<file path="src/rtl/pipe_ctrl.sv">
// pipe_ctrl: stage sequencer for the 5-stage core (IF, ID, EX, MA, WB).
// Merges the data-hazard, cache-busy, branch-redirect and mul/div handshakes
// into per-stage clock enables. It keeps one valid bit per stage from ID
// onward and a saturating stall-cycle counter for performance analysis.
module pipe_ctrl #(
    parameter int CNT_W = 16
) (
    input  logic             i_clk,
    input  logic             i_rst_n,
    input  logic             i_hz_data,
    input  logic             i_ic_busy,
    input  logic             i_dc_busy,
    input  logic             i_br_taken,
    input  logic             i_md_start,
    input  logic             i_md_done,
    input  logic             i_cnt_clr,
    output logic             o_ce_if,
    output logic             o_ce_id,
    output logic             o_ce_ex,
    output logic             o_ce_ma,
    output logic             o_ce_wb,
    output logic             o_id_valid,
    output logic             o_ex_valid,
    output logic             o_ma_valid,
    output logic             o_wb_valid,
    output logic             o_flush,
    output logic             o_md_busy,
    output logic [CNT_W-1:0] o_stall_cnt
);

    typedef enum logic [0:0] {
        S_RUN = 1'b0,
        S_MD  = 1'b1
    } state_t;

    localparam logic [CNT_W-1:0] CNT_MAX = {CNT_W{1'b1}};
    localparam logic [CNT_W-1:0] CNT_ONE = {{(CNT_W-1){1'b0}}, 1'b1};

    state_t           state_r;
    state_t           state_nxt_s;
    logic             v_id_r;
    logic             v_ex_r;
    logic             v_ma_r;
    logic             v_wb_r;
    logic [CNT_W-1:0] cnt_r;

    logic             hz_s;
    logic             flush_s;
    logic             ex_hold_s;
    logic             id_hold_s;
    logic             ce_id_s;

    // Qualify raw handshakes against stage validity and the mul/div FSM.
    always_comb begin
        hz_s      = i_hz_data & v_id_r;
        flush_s   = i_br_taken & v_ex_r & ~i_dc_busy;
        ex_hold_s = 1'b0;
        case (state_r)
            S_RUN:   ex_hold_s = i_md_start & v_ex_r & ~i_md_done;
            S_MD:    ex_hold_s = ~i_md_done;
            default: ex_hold_s = 1'b0;
        endcase
        // A redirect discards the ID instruction instead of holding it.
        id_hold_s = (ex_hold_s | hz_s) & ~flush_s;
        ce_id_s   = ~i_dc_busy & ~id_hold_s;
    end

    // Mul/div FSM next state; a busy data cache postpones every transition.
    always_comb begin
        state_nxt_s = state_r;
        case (state_r)
            S_RUN: begin
                if (i_md_start & v_ex_r & ~i_md_done & ~i_dc_busy) begin
                    state_nxt_s = S_MD;
                end else begin
                    state_nxt_s = S_RUN;
                end
            end
            S_MD: begin
                if (i_md_done & ~i_dc_busy) begin
                    state_nxt_s = S_RUN;
                end else begin
                    state_nxt_s = S_MD;
                end
            end
            default: state_nxt_s = S_RUN;
        endcase
    end

    // Mul/div FSM state register.
    always_ff @(posedge i_clk or negedge i_rst_n) begin
        if (!i_rst_n) begin
            state_r <= S_RUN;
        end else begin
            state_r <= state_nxt_s;
        end
    end

    // Stage valid bits: bubbles enter on hazards, redirects and mul/div holds.
    always_ff @(posedge i_clk or negedge i_rst_n) begin
        if (!i_rst_n) begin
            v_id_r <= 1'b0;
            v_ex_r <= 1'b0;
            v_ma_r <= 1'b0;
            v_wb_r <= 1'b0;
        end else if (!i_dc_busy) begin
            v_wb_r <= v_ma_r;
            v_ma_r <= v_ex_r & ~ex_hold_s;
            if (ex_hold_s) begin
                v_ex_r <= v_ex_r;
            end else if (flush_s | hz_s) begin
                v_ex_r <= 1'b0;
            end else begin
                v_ex_r <= v_id_r;
            end
            if (flush_s) begin
                v_id_r <= 1'b0;
            end else if (id_hold_s) begin
                v_id_r <= v_id_r;
            end else begin
                v_id_r <= ~i_ic_busy;
            end
        end else begin
            v_id_r <= v_id_r;
            v_ex_r <= v_ex_r;
            v_ma_r <= v_ma_r;
            v_wb_r <= v_wb_r;
        end
    end

    // Saturating count of cycles in which ID does not advance.
    always_ff @(posedge i_clk or negedge i_rst_n) begin
        if (!i_rst_n) begin
            cnt_r <= {CNT_W{1'b0}};
        end else if (i_cnt_clr) begin
            cnt_r <= {CNT_W{1'b0}};
        end else if (!ce_id_s && (cnt_r != CNT_MAX)) begin
            cnt_r <= cnt_r + CNT_ONE;
        end else begin
            cnt_r <= cnt_r;
        end
    end

    assign o_ce_wb     = ~i_dc_busy;
    assign o_ce_ma     = ~i_dc_busy;
    assign o_ce_ex     = ~i_dc_busy & ~ex_hold_s;
    assign o_ce_id     = ce_id_s;
    assign o_ce_if     = ce_id_s & (~i_ic_busy | flush_s);
    assign o_flush     = flush_s;
    assign o_id_valid  = v_id_r;
    assign o_ex_valid  = v_ex_r;
    assign o_ma_valid  = v_ma_r;
    assign o_wb_valid  = v_wb_r;
    assign o_md_busy   = (state_r == S_MD);
    assign o_stall_cnt = cnt_r;

endmodule
</file>
<file path="config.mk">
export PLATFORM = asap7
export DESIGN_NAME = pipe_ctrl
export DESIGN_NICKNAME = d
export VERILOG_FILES = /design/src/rtl/pipe_ctrl.sv
export SDC_FILE = /design/constraint.sdc
export NUM_CORES = 1
export LEC_CHECK = 0
export BUFFER_PORTS_ARGS = -buffer_cell BUFx4_ASAP7_75t_R
export CORE_MARGIN = 1
export CORE_UTILIZATION = 40
export CORNER = BC
export DETAILED_ROUTE_END_ITERATION = 16
export GPL_ROUTABILITY_DRIVEN = 1
export PLACE_DENSITY = 0.63
export SKIP_CTS_REPAIR_TIMING = 1
export SYNTH_ARGS = -nofsm -noshare
export SYNTH_HDL_FRONTEND = slang
export SYNTH_SLANG_ARGS = --single-unit
export TNS_END_PERCENT = 1
</file>
<file path="constraint.sdc">
# times in ps, capacitances in fF
create_clock -name i_clk -period 320 [get_ports i_clk]
set_clock_uncertainty 10 [all_clocks]
set_input_delay 64 -clock i_clk [delete_from_list [all_inputs] [get_ports i_clk]]
set_output_delay 64 -clock i_clk [all_outputs]
set_load 2 [all_outputs]
</file>
Word-level counts from Yosys, hierarchy flattened --
Cells that the tools add are included. Widths: inputs -> output; s select.
Storage, ports and cells: bits in registers 21, input bits 9, output and inout port bits 27, logic and storage cells 45
Operators by class: add/sub/neg operators 1, equality and inequality tests 2, multiplexer cells 9, bitwise logic cells 22, reduce and logical (&&, ||, !) cells 5
Operators by type and width (number):
- $mux 16 | 2
- $add 16x1->16 const B | 1
- $ne 16x16->1 const B | 1
- $and 1x1->1 | 12
- $not 1->1 | 7
- $mux 1 | 5
- $pmux 1 s2 | 2
- $reduce_and 2->1 | 2
- $or 1x1->1 | 3
- $ne 2x2->1 const B | 1
- $reduce_bool 2->1 | 1
- $logic_and 1x1->1 | 1
- $logic_not 1->1 | 1

Logic depth before layout (Yosys ltp) --
Gate-level depths: netlist (run 1).
depth in word-level cells 11, mapped depth 8, gate-level depth less buffers 7

Least setup slack after synthesis (run 1) --
OpenSTA, ideal clock, no wires.
kind reg-to-reg, start register cnt_r[0] (netlist: o_stall_cnt[0]), end register cnt_r[12] (netlist: o_stall_cnt[12]), library setup time 15.0 ps, arrival 218.6 ps, setup slack 76.4 ps, stages on the path, launching flop included 7, path buffers 0, period minus slack after synthesis 243.6 ps, path through DFFASRHQNx1 > OR4x1 > OR5x1 > OR4x1 > OR3x2 > OA21x2 > NOR3x2
On the way: word-level cells in the longest chain between the ends 3, elaborated cells on any way between the ends 6, classes of those cells add/sub (1); eq/ne (1); mux (2); reduce/logical (2)
Ends and longest elaborated chain:
- start, declared | line 45 | logic [CNT_W-1:0] cnt_r;
- start signal, assigned | line 134 | cnt_r <= {CNT_W{1'b0}};
- start signal, assigned | line 136 | cnt_r <= {CNT_W{1'b0}};
- start signal, assigned | line 138 | cnt_r <= cnt_r + CNT_ONE;
- $add 16x1->16 or $ne 16x16->1 (tied branches) | line 138, 137
- $mux 16 or $logic_and 1x1->1 (tied branches) | line 137 | end else if (!ce_id_s && (cnt_r != CNT_MAX)) begin
- $mux 16 or $reduce_bool 2->1 (tied branches)
Parallel ways exist; a longest one is shown, timed or not. The select of a mux whose other input is x is not followed. A chain may end at the register's enable or synchronous reset.

Final worst setup path (run 1) --
start register v_ex_r (netlist: o_ex_valid), end output o_ce_id
On the way: word-level cells in the longest chain between the ends 7, elaborated cells on any way between the ends 10, classes of those cells mux (1); bitwise (9)
Ends and longest elaborated chain:
- start, declared | line 42 | logic v_ex_r;
- start signal, assigned | line 110 | v_ex_r <= v_ex_r;
- start signal, assigned | line 114 | v_ex_r <= v_id_r;
- start signal, assigned | line 125 | v_ex_r <= v_ex_r;
- $and 1x1->1 (2 in a row) | line 59 | S_RUN: ex_hold_s = i_md_start & v_ex_r & ~i_md_done;
- $pmux 1 s2 | line 58 | case (state_r)
- $or 1x1->1 | line 64 | id_hold_s = (ex_hold_s | hz_s) & ~flush_s;
- $and 1x1->1 * | line 64
- $not 1->1 * | line 65 | ce_id_s = ~i_dc_busy & ~id_hold_s;
- $and 1x1->1 * | line 65
- end, declared | line 18 | output logic o_ce_id,
Every way passes the cells marked *; elsewhere a longest branch is shown, timed or not.

==> results by group, run 1 <==
Worst setup path
  – Startpoint-to-endpoint class of the critical path: register to primary output
  – Cell at the slowest stage of the critical path: DFFASRHQNx1_ASAP7_75t_R
  – Kind of start point of the critical path: register
  – CP dominant cell by count: INVx2_ASAP7_75t_R
  – Required time of the critical path: 246 ps
  – Biggest fanout along the worst timing path: 8
  – Worst Path Arrival: 202 ps
  – Nature of the critical path endpoint: primary output
  – Critical-path cell list: INVx2, AO21x1, AO221x1, INVx2, BUFx4
  – Delay contributed by the slowest stage of the critical path: 52 ps

Final layout
  – Most common cell after layout, fill and taps aside: BUFx4_ASAP7_75t_R
  – Number of fillers in the final layout: 221
  – N_diodes: 0
  – Finished layout cell area: 23.5 µm²
  – Number of cells in the finished layout apart from fillers: 233
  – Layout overhead on the synthesized area: 33.1%
  – Fraction of layout cells with a size suffix above 1: 36.2%
  – Nets: 195
  – Most frequent cells in the layout: 35 x BUFx4_ASAP7_75t_R, 28 x INVx1_ASAP7_75t_R, 21 x DFFASRHQNx1_ASAP7_75t_R, 21 x TIEHIx1_ASAP7_75t_R, 11 x AND3x1_ASAP7_75t_R

Clocking
  – Number of H-tree branching levels: 1
  – Number of buffers inserted during clock tree synthesis: 3
  – Clock slew at reported path FFs: 26 ps
  – Buffers from clock root to sink, at most: 2
  – Clock Sink Count: 21
  – Root cell of the clock tree: BUFx2_ASAP7_75t_R
  – Clock tree from TritonCTS: built
  – Clock latency at the later pin of the worst-skew pair: 35 ps

Timing
  – Final-report setup violation count: 0
  – Hold Violations, Final: 0
  – Fraction of the cycle the final worst path needs: 86.1%
  – Setup TNS: 0 ps
  – Post-Route Hold Slack: 21.9 ps
  – Upper clock frequency limit: 3630 MHz
  – Final critical-path required period: 276 ps
  – Setup repair after global routing missed its margin: false
  – Transition time of the tightest slew-check pin: 71.5 ps
  – Final Max Tran Viols: 0
  – Normalized max-slew margin: 77.7%

Floorplan
  – Die Wd: 8.64 µm
  – Area of the die: 74.7 µm²
  – Floorplan core area: 42.7 µm²
  – # IOs: 36
  – Cell row count: 24
  – Starting density of the core: 41.3%
  – Die span in y: 8.64 µm

Logic synthesis
  – Adder and majority gate portion of the synthesized area: 0%
  – Largest family of logic cells by synthesized area: simple AND/OR/NAND/NOR gates
  – Fraction of the mapped netlist area in compound gates: 10.5%
  – Sequential area share after synthesis: 45.1%
  – Mean cell area of the mapped netlist: 0.136 µm²
  – Synthesized-area fraction occupied by and/or/nand/nor cells: 28.4%
  – Post-synthesis xor/xnor area fraction: 6.45%
  – Register bit count reported by yosys: 21
  – Number of distinct library cells after synthesis: 29
  – Synth Instances: 130
  – Post-Synthesis Cell Area: 17.6 µm²
  – Number of synthesis warnings: 1

Power and ir drop
  – Leak Pwr: 11.9 nW
  – Overall Power: 183 µW
  – Pwr Density: 7790 nW/µm²
  – Worst supply voltage drop on vdd: 1460 µV

Routing
  – Number of detailed-routing iterations run before antenna repair: 2
  – WL final: 337 µm
  – Via count: 1279
  – Average routed wire per standard cell: 1.45 µm
  – Violation count after the first detailed-routing iteration: 26
  – Avg Vias per Cell: 5.49
  – Remaining antenna violation count: 0
  – DRC violation count after routing: 0

Placement
  – Cell area reported after detailed placement: 23.2 µm²
  – Placer's final routability congestion estimate: 0.520
  – HPWL Detailed: 272 µm
  – Port Buffer Count: 35
  – Dpl cells: 229

Global routing
  – Number of global-route vias before repair: 1255
  – Total routing resource utilization after global routing: 5.82%
  – Largest net degree at the start of global routing: 22
  – Grt total ovfl: 0
  – Wire length of the first global-routing pass: 571 µm

Flow run
  – # Max-Cap Violations: 0

Worst hold path
  – Hold crit path type: input pin to asynchronous set/reset pin

Status
  – Status: completed
## registers in the layout, indices dropped and copies added, names as in the netlist
register and cells:
o_ex_valid 1, o_id_valid 1, o_ma_valid 1, o_md_busy 1, o_stall_cnt 16, o_wb_valid 1
## worst paths after layout
check,from,to,slack (ps),cells after the start
worst max-delay path,o_ex_valid,o_ce_id,44,5
worst min-delay path,i_rst_n,o_stall_cnt[3],22,1
worst max register to register,o_stall_cnt[0],o_stall_cnt[12],63,6
worst min register to register,o_ex_valid,o_ex_valid,31,1
max in group asynchronous,i_rst_n,o_stall_cnt[14],265,1
min in group i_clk,i_cnt_clr,o_stall_cnt[15],28,2
## cell usage after synthesis (all sizes together)
library cell	instances	area, µm²
OA22	1	0.146
OA21	4	0.408
OR2	2	0.175
NOR3	2	0.452
AO221	1	0.146
OR4	7	0.714
AO21	5	0.437
OA211	1	0.117
INV	30	1.34
NAND2	7	0.612
BUF	4	0.292
XNOR2	7	1.14
OR5	3	0.350
NOR2	4	0.350
AND3	11	0.962
AND4	1	0.102
OR3	5	0.539
OAI21	2	0.233
AND2	8	0.758
AO22	1	0.131
AOI21	2	0.233
TIEHI	1	0.0437
DFFASRHQN	21	7.96
## worst max-delay path, delay by kind of cell (launching register included)
family                 cells  cell delay (ps)
buffers and inverters      3               60
AOI/OAI and AO/OA          2               54
DFF                        1               52
## cell type report
cell class	count	area, µm²	share of cell area [%]
multi-input cells	74	8.00	34.1
repair buffers	35	3.57	15.2
flip-flops and latches	21	7.96	33.9
well taps	48	1.40	5.96
inverters	30	1.34	5.71
tie cells	21	0.919	3.91
clock buffers	4	0.292	1.24
## report_power, final
part | switching [mW] | internal, mW | leakage, nW | total, mW
clock | 0.0302 | 0.0168 | 0.174 | 0.0470
sequential | 0.00541 | 0.0693 | 2.16 | 0.0747
combinational | 0.0313 | 0.0301 | 9.51 | 0.0614
## per-stage QoR
step           utilization (%)  setup slack (ps)
4_1_cts                   55.0              44.0
3_3_place_gp              54.3              71.6
2_1_floorplan                -              76.4
5_1_grt                   55.0              36.4
6_report                  55.0              44.4
3_5_place_dp              54.3              67.9
## kinds of logic (layout without fill, tap and decap cells)
family,Yosys count,count (layout)
other,1,21
AO/OA/AOI/OAI,17,17
flip-flops,21,21
AND/OR/NAND/NOR,50,50
buffers and inverters,34,69
XOR/XNOR,7,7
## metal layers
| layer | track usage [%] | wire, µm | vias to the layer above |
|---|---|---|---|
| M7 | 0 | 0 | - |
| M3 | 11.5 | 167 | 64 |
| M4 | 2.56 | 30 | 15 |
| M6 | 0 | 0 | 0 |
| M5 | 1.65 | 7 | 0 |
| M1 | - | - | 506 |
| M2 | 12.6 | 131 | 694 |
(Power assumes the default switching activity.)
==> run 2, diff against run 1 <==
--- a/config.mk
+++ b/config.mk
@@ -11,7 +11,7 @@
 export CORNER = BC
 export DETAILED_ROUTE_END_ITERATION = 16
 export GPL_ROUTABILITY_DRIVEN = 1
-export PLACE_DENSITY = 0.63
+export PLACE_DENSITY = 0.66
 export SKIP_CTS_REPAIR_TIMING = 1
 export SYNTH_ARGS = -nofsm -noshare
 export SYNTH_HDL_FRONTEND = slang
==> run 2 against run 1 <==
Effect of this change: utilization is the same; total power grew 0.20%; register-to-register slack is essentially flat; combinational power is essentially flat; clock power is essentially flat; cell count is the same; die area is the same; final area is the same; largest power group unchanged.
==> results by group, run 2 (synthesis results as in run 1) <==
Power and ir drop
  – Leak Pwr: 11.9 nW
  – Switching power of the nets: 67.3 µW
  – Switching power as a share of total power: 36.7%
  – Overall Power: 183 µW
  – Pwr Density: 7810 nW/µm²
  – Power share of the combinational group: 33.6%
  – Worst supply voltage drop on vdd: 1950 µV
  – Design internal power: 116 µW
  – Clk pwr share: 25.6%
  – Seq pwr share: 40.8%

Timing
  – Setup repair after global routing missed its margin: false
  – Final Max Tran Viols: 0
  – Final critical-path required period: 277 ps
  – Setup TNS: 0 ps
  – Hold Violations, Final: 0
  – Normalized max-slew margin: 76.7%
  – Final-report setup violation count: 0
  – Transition time of the tightest slew-check pin: 74.7 ps
  – Fraction of the cycle the final worst path needs: 86.5%
  – Upper clock frequency limit: 3610 MHz

Placement
  – HPWL Detailed: 280 µm
  – Dpl cells: 229
  – Port Buffer Count: 35
  – Cell area reported after detailed placement: 23.2 µm²
  – Placer's final routability congestion estimate: 0.499

Floorplan
  – Die Wd: 8.64 µm
  – Floorplan core area: 42.7 µm²
  – Area of the die: 74.7 µm²
  – Cell row count: 24
  – # IOs: 36
  – Die span in y: 8.64 µm
  – Starting density of the core: 41.3%

Clocking
  – Clock slew at reported path FFs: 26 ps
  – Clock latency at the later pin of the worst-skew pair: 35 ps
  – Number of H-tree branching levels: 1
  – Root cell of the clock tree: BUFx2_ASAP7_75t_R
  – Number of buffers inserted during clock tree synthesis: 3
  – Clock tree from TritonCTS: built
  – Buffers from clock root to sink, at most: 2
  – Clock Sink Count: 21

Routing
  – Avg Vias per Cell: 5.81
  – DRC violation count after routing: 0
  – Via count: 1354
  – Average routed wire per standard cell: 1.50 µm
  – Violation count after the first detailed-routing iteration: 16
  – Remaining antenna violation count: 0
  – WL final: 350 µm
  – M2 routed wirelength after detailed routing: 135 µm
  – Number of detailed-routing iterations run before antenna repair: 2
  – Detailed-routed wire length on M4: 29 µm
  – Routed M3 length: 170 µm

Final layout
  – Nets: 195
  – Finished layout cell area: 23.5 µm²
  – Most common cell after layout, fill and taps aside: BUFx4_ASAP7_75t_R
  – Number of cells in the finished layout apart from fillers: 233
  – Number of flip-flops in the largest register: 16
  – Number of fillers in the final layout: 242
  – Total area of multi-input combinational cells: 8.00 µm²
  – Sequential standard cell area: 7.96 µm²
  – Layout overhead on the synthesized area: 33.1%
  – Fraction of layout cells with a size suffix above 1: 36.2%
  – N_diodes: 0
  – Most frequent cells in the layout: 35 x BUFx4_ASAP7_75t_R, 28 x INVx1_ASAP7_75t_R, 21 x DFFASRHQNx1_ASAP7_75t_R, 21 x TIEHIx1_ASAP7_75t_R, 11 x AND3x1_ASAP7_75t_R

Global routing
  – Grt total ovfl: 0
  – Total routing resource utilization after global routing: 6.05%
  – Wire length of the first global-routing pass: 599 µm
  – Number of global-route vias before repair: 1312
  – Largest net degree at the start of global routing: 22

Worst hold path
  – Hold crit path type: input pin to asynchronous set/reset pin

Worst setup path
  – Kind of start point of the critical path: register
  – Required time of the critical path: 246 ps
  – Startpoint-to-endpoint class of the critical path: register to primary output
  – Biggest fanout along the worst timing path: 8
  – Nature of the critical path endpoint: primary output
  – Worst Path Arrival: 203 ps

Flow run
  – # Max-Cap Violations: 0

Status
  – Status: completed
-- run 2: cell counts in the layout (fill, tap and decap cells not counted) --
Identical to the previous run, type by type.
-- run 2: path summary, 6_finish.rpt --
check,from,to,slack (ps),cells past startpoint
worst max register to register,o_stall_cnt[0],o_stall_cnt[12],64,6
worst min register to register,o_ex_valid,o_ex_valid,31,1
worst min-delay path,i_rst_n,o_stall_cnt[1],23,1
min in group i_clk,i_cnt_clr,o_stall_cnt[15],28,2
max in group asynchronous,i_rst_n,o_ma_valid,266,1
worst max-delay path,o_ex_valid,o_ce_id,43,5
-- run 2: per-stage QoR --
| stage | setup WS (ps) | util (%) | hold WS (ps) |
|---|---|---|---|
| 2_1_floorplan | 76.4 | - | 29.0 |
| 3_3_place_gp | 71.3 | 54.3 | 30.1 |
| 3_5_place_dp | 68.3 | 54.3 | 30.4 |
| 4_1_cts | 43.6 | 55.0 | 22.1 |
| 5_1_grt | 36.1 | 55.0 | 22.2 |
| 6_report | 43.3 | 55.0 | 22.9 |
-- run 2: final cells by class --
class,count,share of cell area (%)
clock buffers,4,1.24
inverters,30,5.71
multi-input cells,74,34.1
flip-flops and latches,21,33.9
well taps,48,5.96
tie cells,21,3.91
repair buffers,35,15.2
-- run 2: critical path, cell delays in order, from the launching register on --
cell                     delay (ps)
DFFASRHQNx1_ASAP7_75t_R          52
INVx2_ASAP7_75t_R                18
AO21x1_ASAP7_75t_R               19
AO221x1_ASAP7_75t_R              36
INVx2_ASAP7_75t_R                17
BUFx4_ASAP7_75t_R                24
-- run 2: per-layer routing --
metal / share of wire, % / global-route usage, %
M3: 49 / 11.6
M6: 0 / 0
M2: 39 / 13.7
M5: 4.0 / 2.00
M7: 0 / 0
M4: 8.3 / 2.23
-- run 2: power by group through the flow --
stage	Combinational [mW]	Clock [mW]	Sequential [mW]
3_3_place_gp	0.0612	0	0.0767
5_1_grt	0.0646	0.0498	0.0752
3_5_place_dp	0.0617	0	0.0768
6_report	0.0617	0.0469	0.0749
4_1_cts	0.0620	0.0478	0.0748
2_1_floorplan	0.0374	0	0.0762
==> run 3, diff against run 2 <==
--- a/config.mk
+++ b/config.mk
@@ -6,12 +6,15 @@
 export NUM_CORES = 1
 export LEC_CHECK = 0
 export BUFFER_PORTS_ARGS = -buffer_cell BUFx4_ASAP7_75t_R
+export CAP_MARGIN = 20
 export CORE_MARGIN = 1
 export CORE_UTILIZATION = 40
 export CORNER = BC
 export DETAILED_ROUTE_END_ITERATION = 16
 export GPL_ROUTABILITY_DRIVEN = 1
+export HOLD_SLACK_MARGIN = 6.0
 export PLACE_DENSITY = 0.66
+export REMOVE_ABC_BUFFERS = 1
 export SKIP_CTS_REPAIR_TIMING = 1
 export SYNTH_ARGS = -nofsm -noshare
 export SYNTH_HDL_FRONTEND = slang
==> run 3 against run 2 <==
Effect of this change: clock power decreased by 2%; die area unchanged; first-iteration DRC count decreased by 100%; highest routed layer unchanged.
==> results by group, run 3 (synthesis results as in run 1) <==
Floorplan
  – Die Wd: 8.64 µm
  – Cell row count: 24
  – Floorplan core area: 42.7 µm²
  – # IOs: 36
  – Die span in y: 8.64 µm
  – Starting density of the core: 41.3%
  – Area of the die: 74.7 µm²

Placement
  – Port Buffer Count: 35
  – HPWL Detailed: 265 µm
  – Dpl cells: 229
  – Worst Setup Slack post-DPL: 67.5 ps
  – Placer's final routability congestion estimate: 0.490

Routing
  – DRC violation count after routing: 0
  – M2 routed wirelength after detailed routing: 138 µm
  – WL final: 326 µm
  – Detailed-routed wire length on M4: 21 µm
  – Violation count after the first detailed-routing iteration: 0
  – Via count: 1322
  – Routed M3 length: 146 µm
  – Average routed wire per standard cell: 1.40 µm
  – Remaining antenna violation count: 0
  – Number of detailed-routing iterations run before antenna repair: 1
  – Avg Vias per Cell: 5.67

Power and ir drop
  – Pwr Density: 7760 nW/µm²
  – Switching power of the nets: 66.1 µW
  – Design internal power: 116 µW
  – Clk pwr share: 25.3%
  – Power share of the combinational group: 33.7%
  – Switching power as a share of total power: 36.3%
  – Leak Pwr: 11.9 nW
  – Worst supply voltage drop on vdd: 1830 µV
  – Overall Power: 182 µW
  – Seq pwr share: 41.0%

Final layout
  – Most common cell after layout, fill and taps aside: BUFx4_ASAP7_75t_R
  – Number of flip-flops in the largest register: 16
  – Sequential standard cell area: 7.96 µm²
  – Number of cells in the finished layout apart from fillers: 233
  – N_diodes: 0
  – Total area of multi-input combinational cells: 8.00 µm²
  – Most frequent cells in the layout: 35 x BUFx4_ASAP7_75t_R, 28 x INVx1_ASAP7_75t_R, 21 x DFFASRHQNx1_ASAP7_75t_R, 21 x TIEHIx1_ASAP7_75t_R, 11 x AND3x1_ASAP7_75t_R
  – Nets: 195
  – Number of fillers in the final layout: 240
  – Fraction of layout cells with a size suffix above 1: 36.2%
  – Layout overhead on the synthesized area: 33.1%

Global routing
  – Total routing resource utilization after global routing: 5.51%
  – Number of global-route vias before repair: 1195
  – Wire length of the first global-routing pass: 539 µm
  – Grt total ovfl: 0
  – Largest net degree at the start of global routing: 22

Timing
  – Fraction of the cycle the final worst path needs: 86.2%
  – Final worst-path setup slack: 44.3 ps
  – Hold Violations, Final: 0
  – Normalized max-slew margin: 77.7%
  – Transition time of the tightest slew-check pin: 71.3 ps
  – Upper clock frequency limit: 3630 MHz
  – Final critical-path required period: 276 ps
  – Final-report setup violation count: 0
  – Final Max Tran Viols: 0
  – Setup TNS: 0 ps
  – Post-Route Hold Slack: 21.7 ps
  – Setup repair after global routing missed its margin: false

Clocking
  – Clock tree from TritonCTS: built
  – Clock latency at the later pin of the worst-skew pair: 35 ps
  – Root cell of the clock tree: BUFx2_ASAP7_75t_R
  – Clock Sink Count: 21
  – Number of H-tree branching levels: 1
  – Clock slew at reported path FFs: 26 ps
  – Buffers from clock root to sink, at most: 2
  – Number of buffers inserted during clock tree synthesis: 3

Worst hold path
  – Hold crit path type: input pin to asynchronous set/reset pin

Worst setup path
  – Startpoint-to-endpoint class of the critical path: register to primary output
  – Nature of the critical path endpoint: primary output
  – Worst Path Arrival: 202 ps
  – Worst R2R Start: o_stall_cnt[0]
  – Kind of start point of the critical path: register
  – Biggest fanout along the worst timing path: 8
  – CP Launch Point: o_ex_valid
  – Required time of the critical path: 246 ps

Flow run
  – # Max-Cap Violations: 0

Status
  – Status: completed
-- run 3: cell counts in the layout (fill, tap and decap cells not counted) --
No cell type changed its count.
-- run 3: area by class of cell --
| cell class | instances | share of cell area (%) |
|---|---|---|
| timing repair buffer | 35 | 15.2 |
| sequential | 21 | 33.9 |
| multi-input combinational | 74 | 34.1 |
| tap | 48 | 5.96 |
| tie | 21 | 3.91 |
| inverter | 30 | 5.71 |
| clock buffer | 4 | 1.24 |
-- run 3: per-layer routing --
metal,track usage [%],part of all wire [%],vias up
M6,0,0,0
M2,12.9,42,719
M5,2.57,5.8,0
M1,-,-,506
M7,0,0,-
M4,1.58,6.4,27
M3,9.98,45,70
-- run 3: path summary, 6_finish.rpt --
path,cells past startpoint,endpoint,slack [ps]
min reg2reg,1,o_ex_valid,30
max in group asynchronous,1,o_md_busy,265
min,1,o_stall_cnt[1],22
min in group i_clk,2,o_stall_cnt[15],28
max reg2reg,6,o_stall_cnt[12],63
max,5,o_ce_id,44
-- run 3: power groups by stage --
stage                     combinational (mW)  sequential, mW  clock [mW]
final                                 0.0614          0.0747      0.0461
after global routing                  0.0644          0.0751      0.0500
after CTS                             0.0619          0.0747      0.0477
after detailed placement              0.0617          0.0767           0
after global placement                0.0612          0.0766           0
after floorplan                       0.0358          0.0762           0
-- run 3: worst max-delay path, cell delays in order (launching register included) --
cell	delay, ps
DFFASRHQNx1_ASAP7_75t_R	51
INVx2_ASAP7_75t_R	18
AO21x1_ASAP7_75t_R	19
AO221x1_ASAP7_75t_R	36
INVx2_ASAP7_75t_R	18
BUFx4_ASAP7_75t_R	24
-- run 3: per-stage QoR --
| stage | utilization, % | instance area, µm² |
|---|---|---|
| finish | 55.0 | 23.5 |
| global route | 55.0 | 23.5 |
| CTS | 55.0 | 23.5 |
| detailed placement | 54.3 | 23.2 |
| global placement | 54.3 | 23.2 |
| floorplan | - | 18.2 |
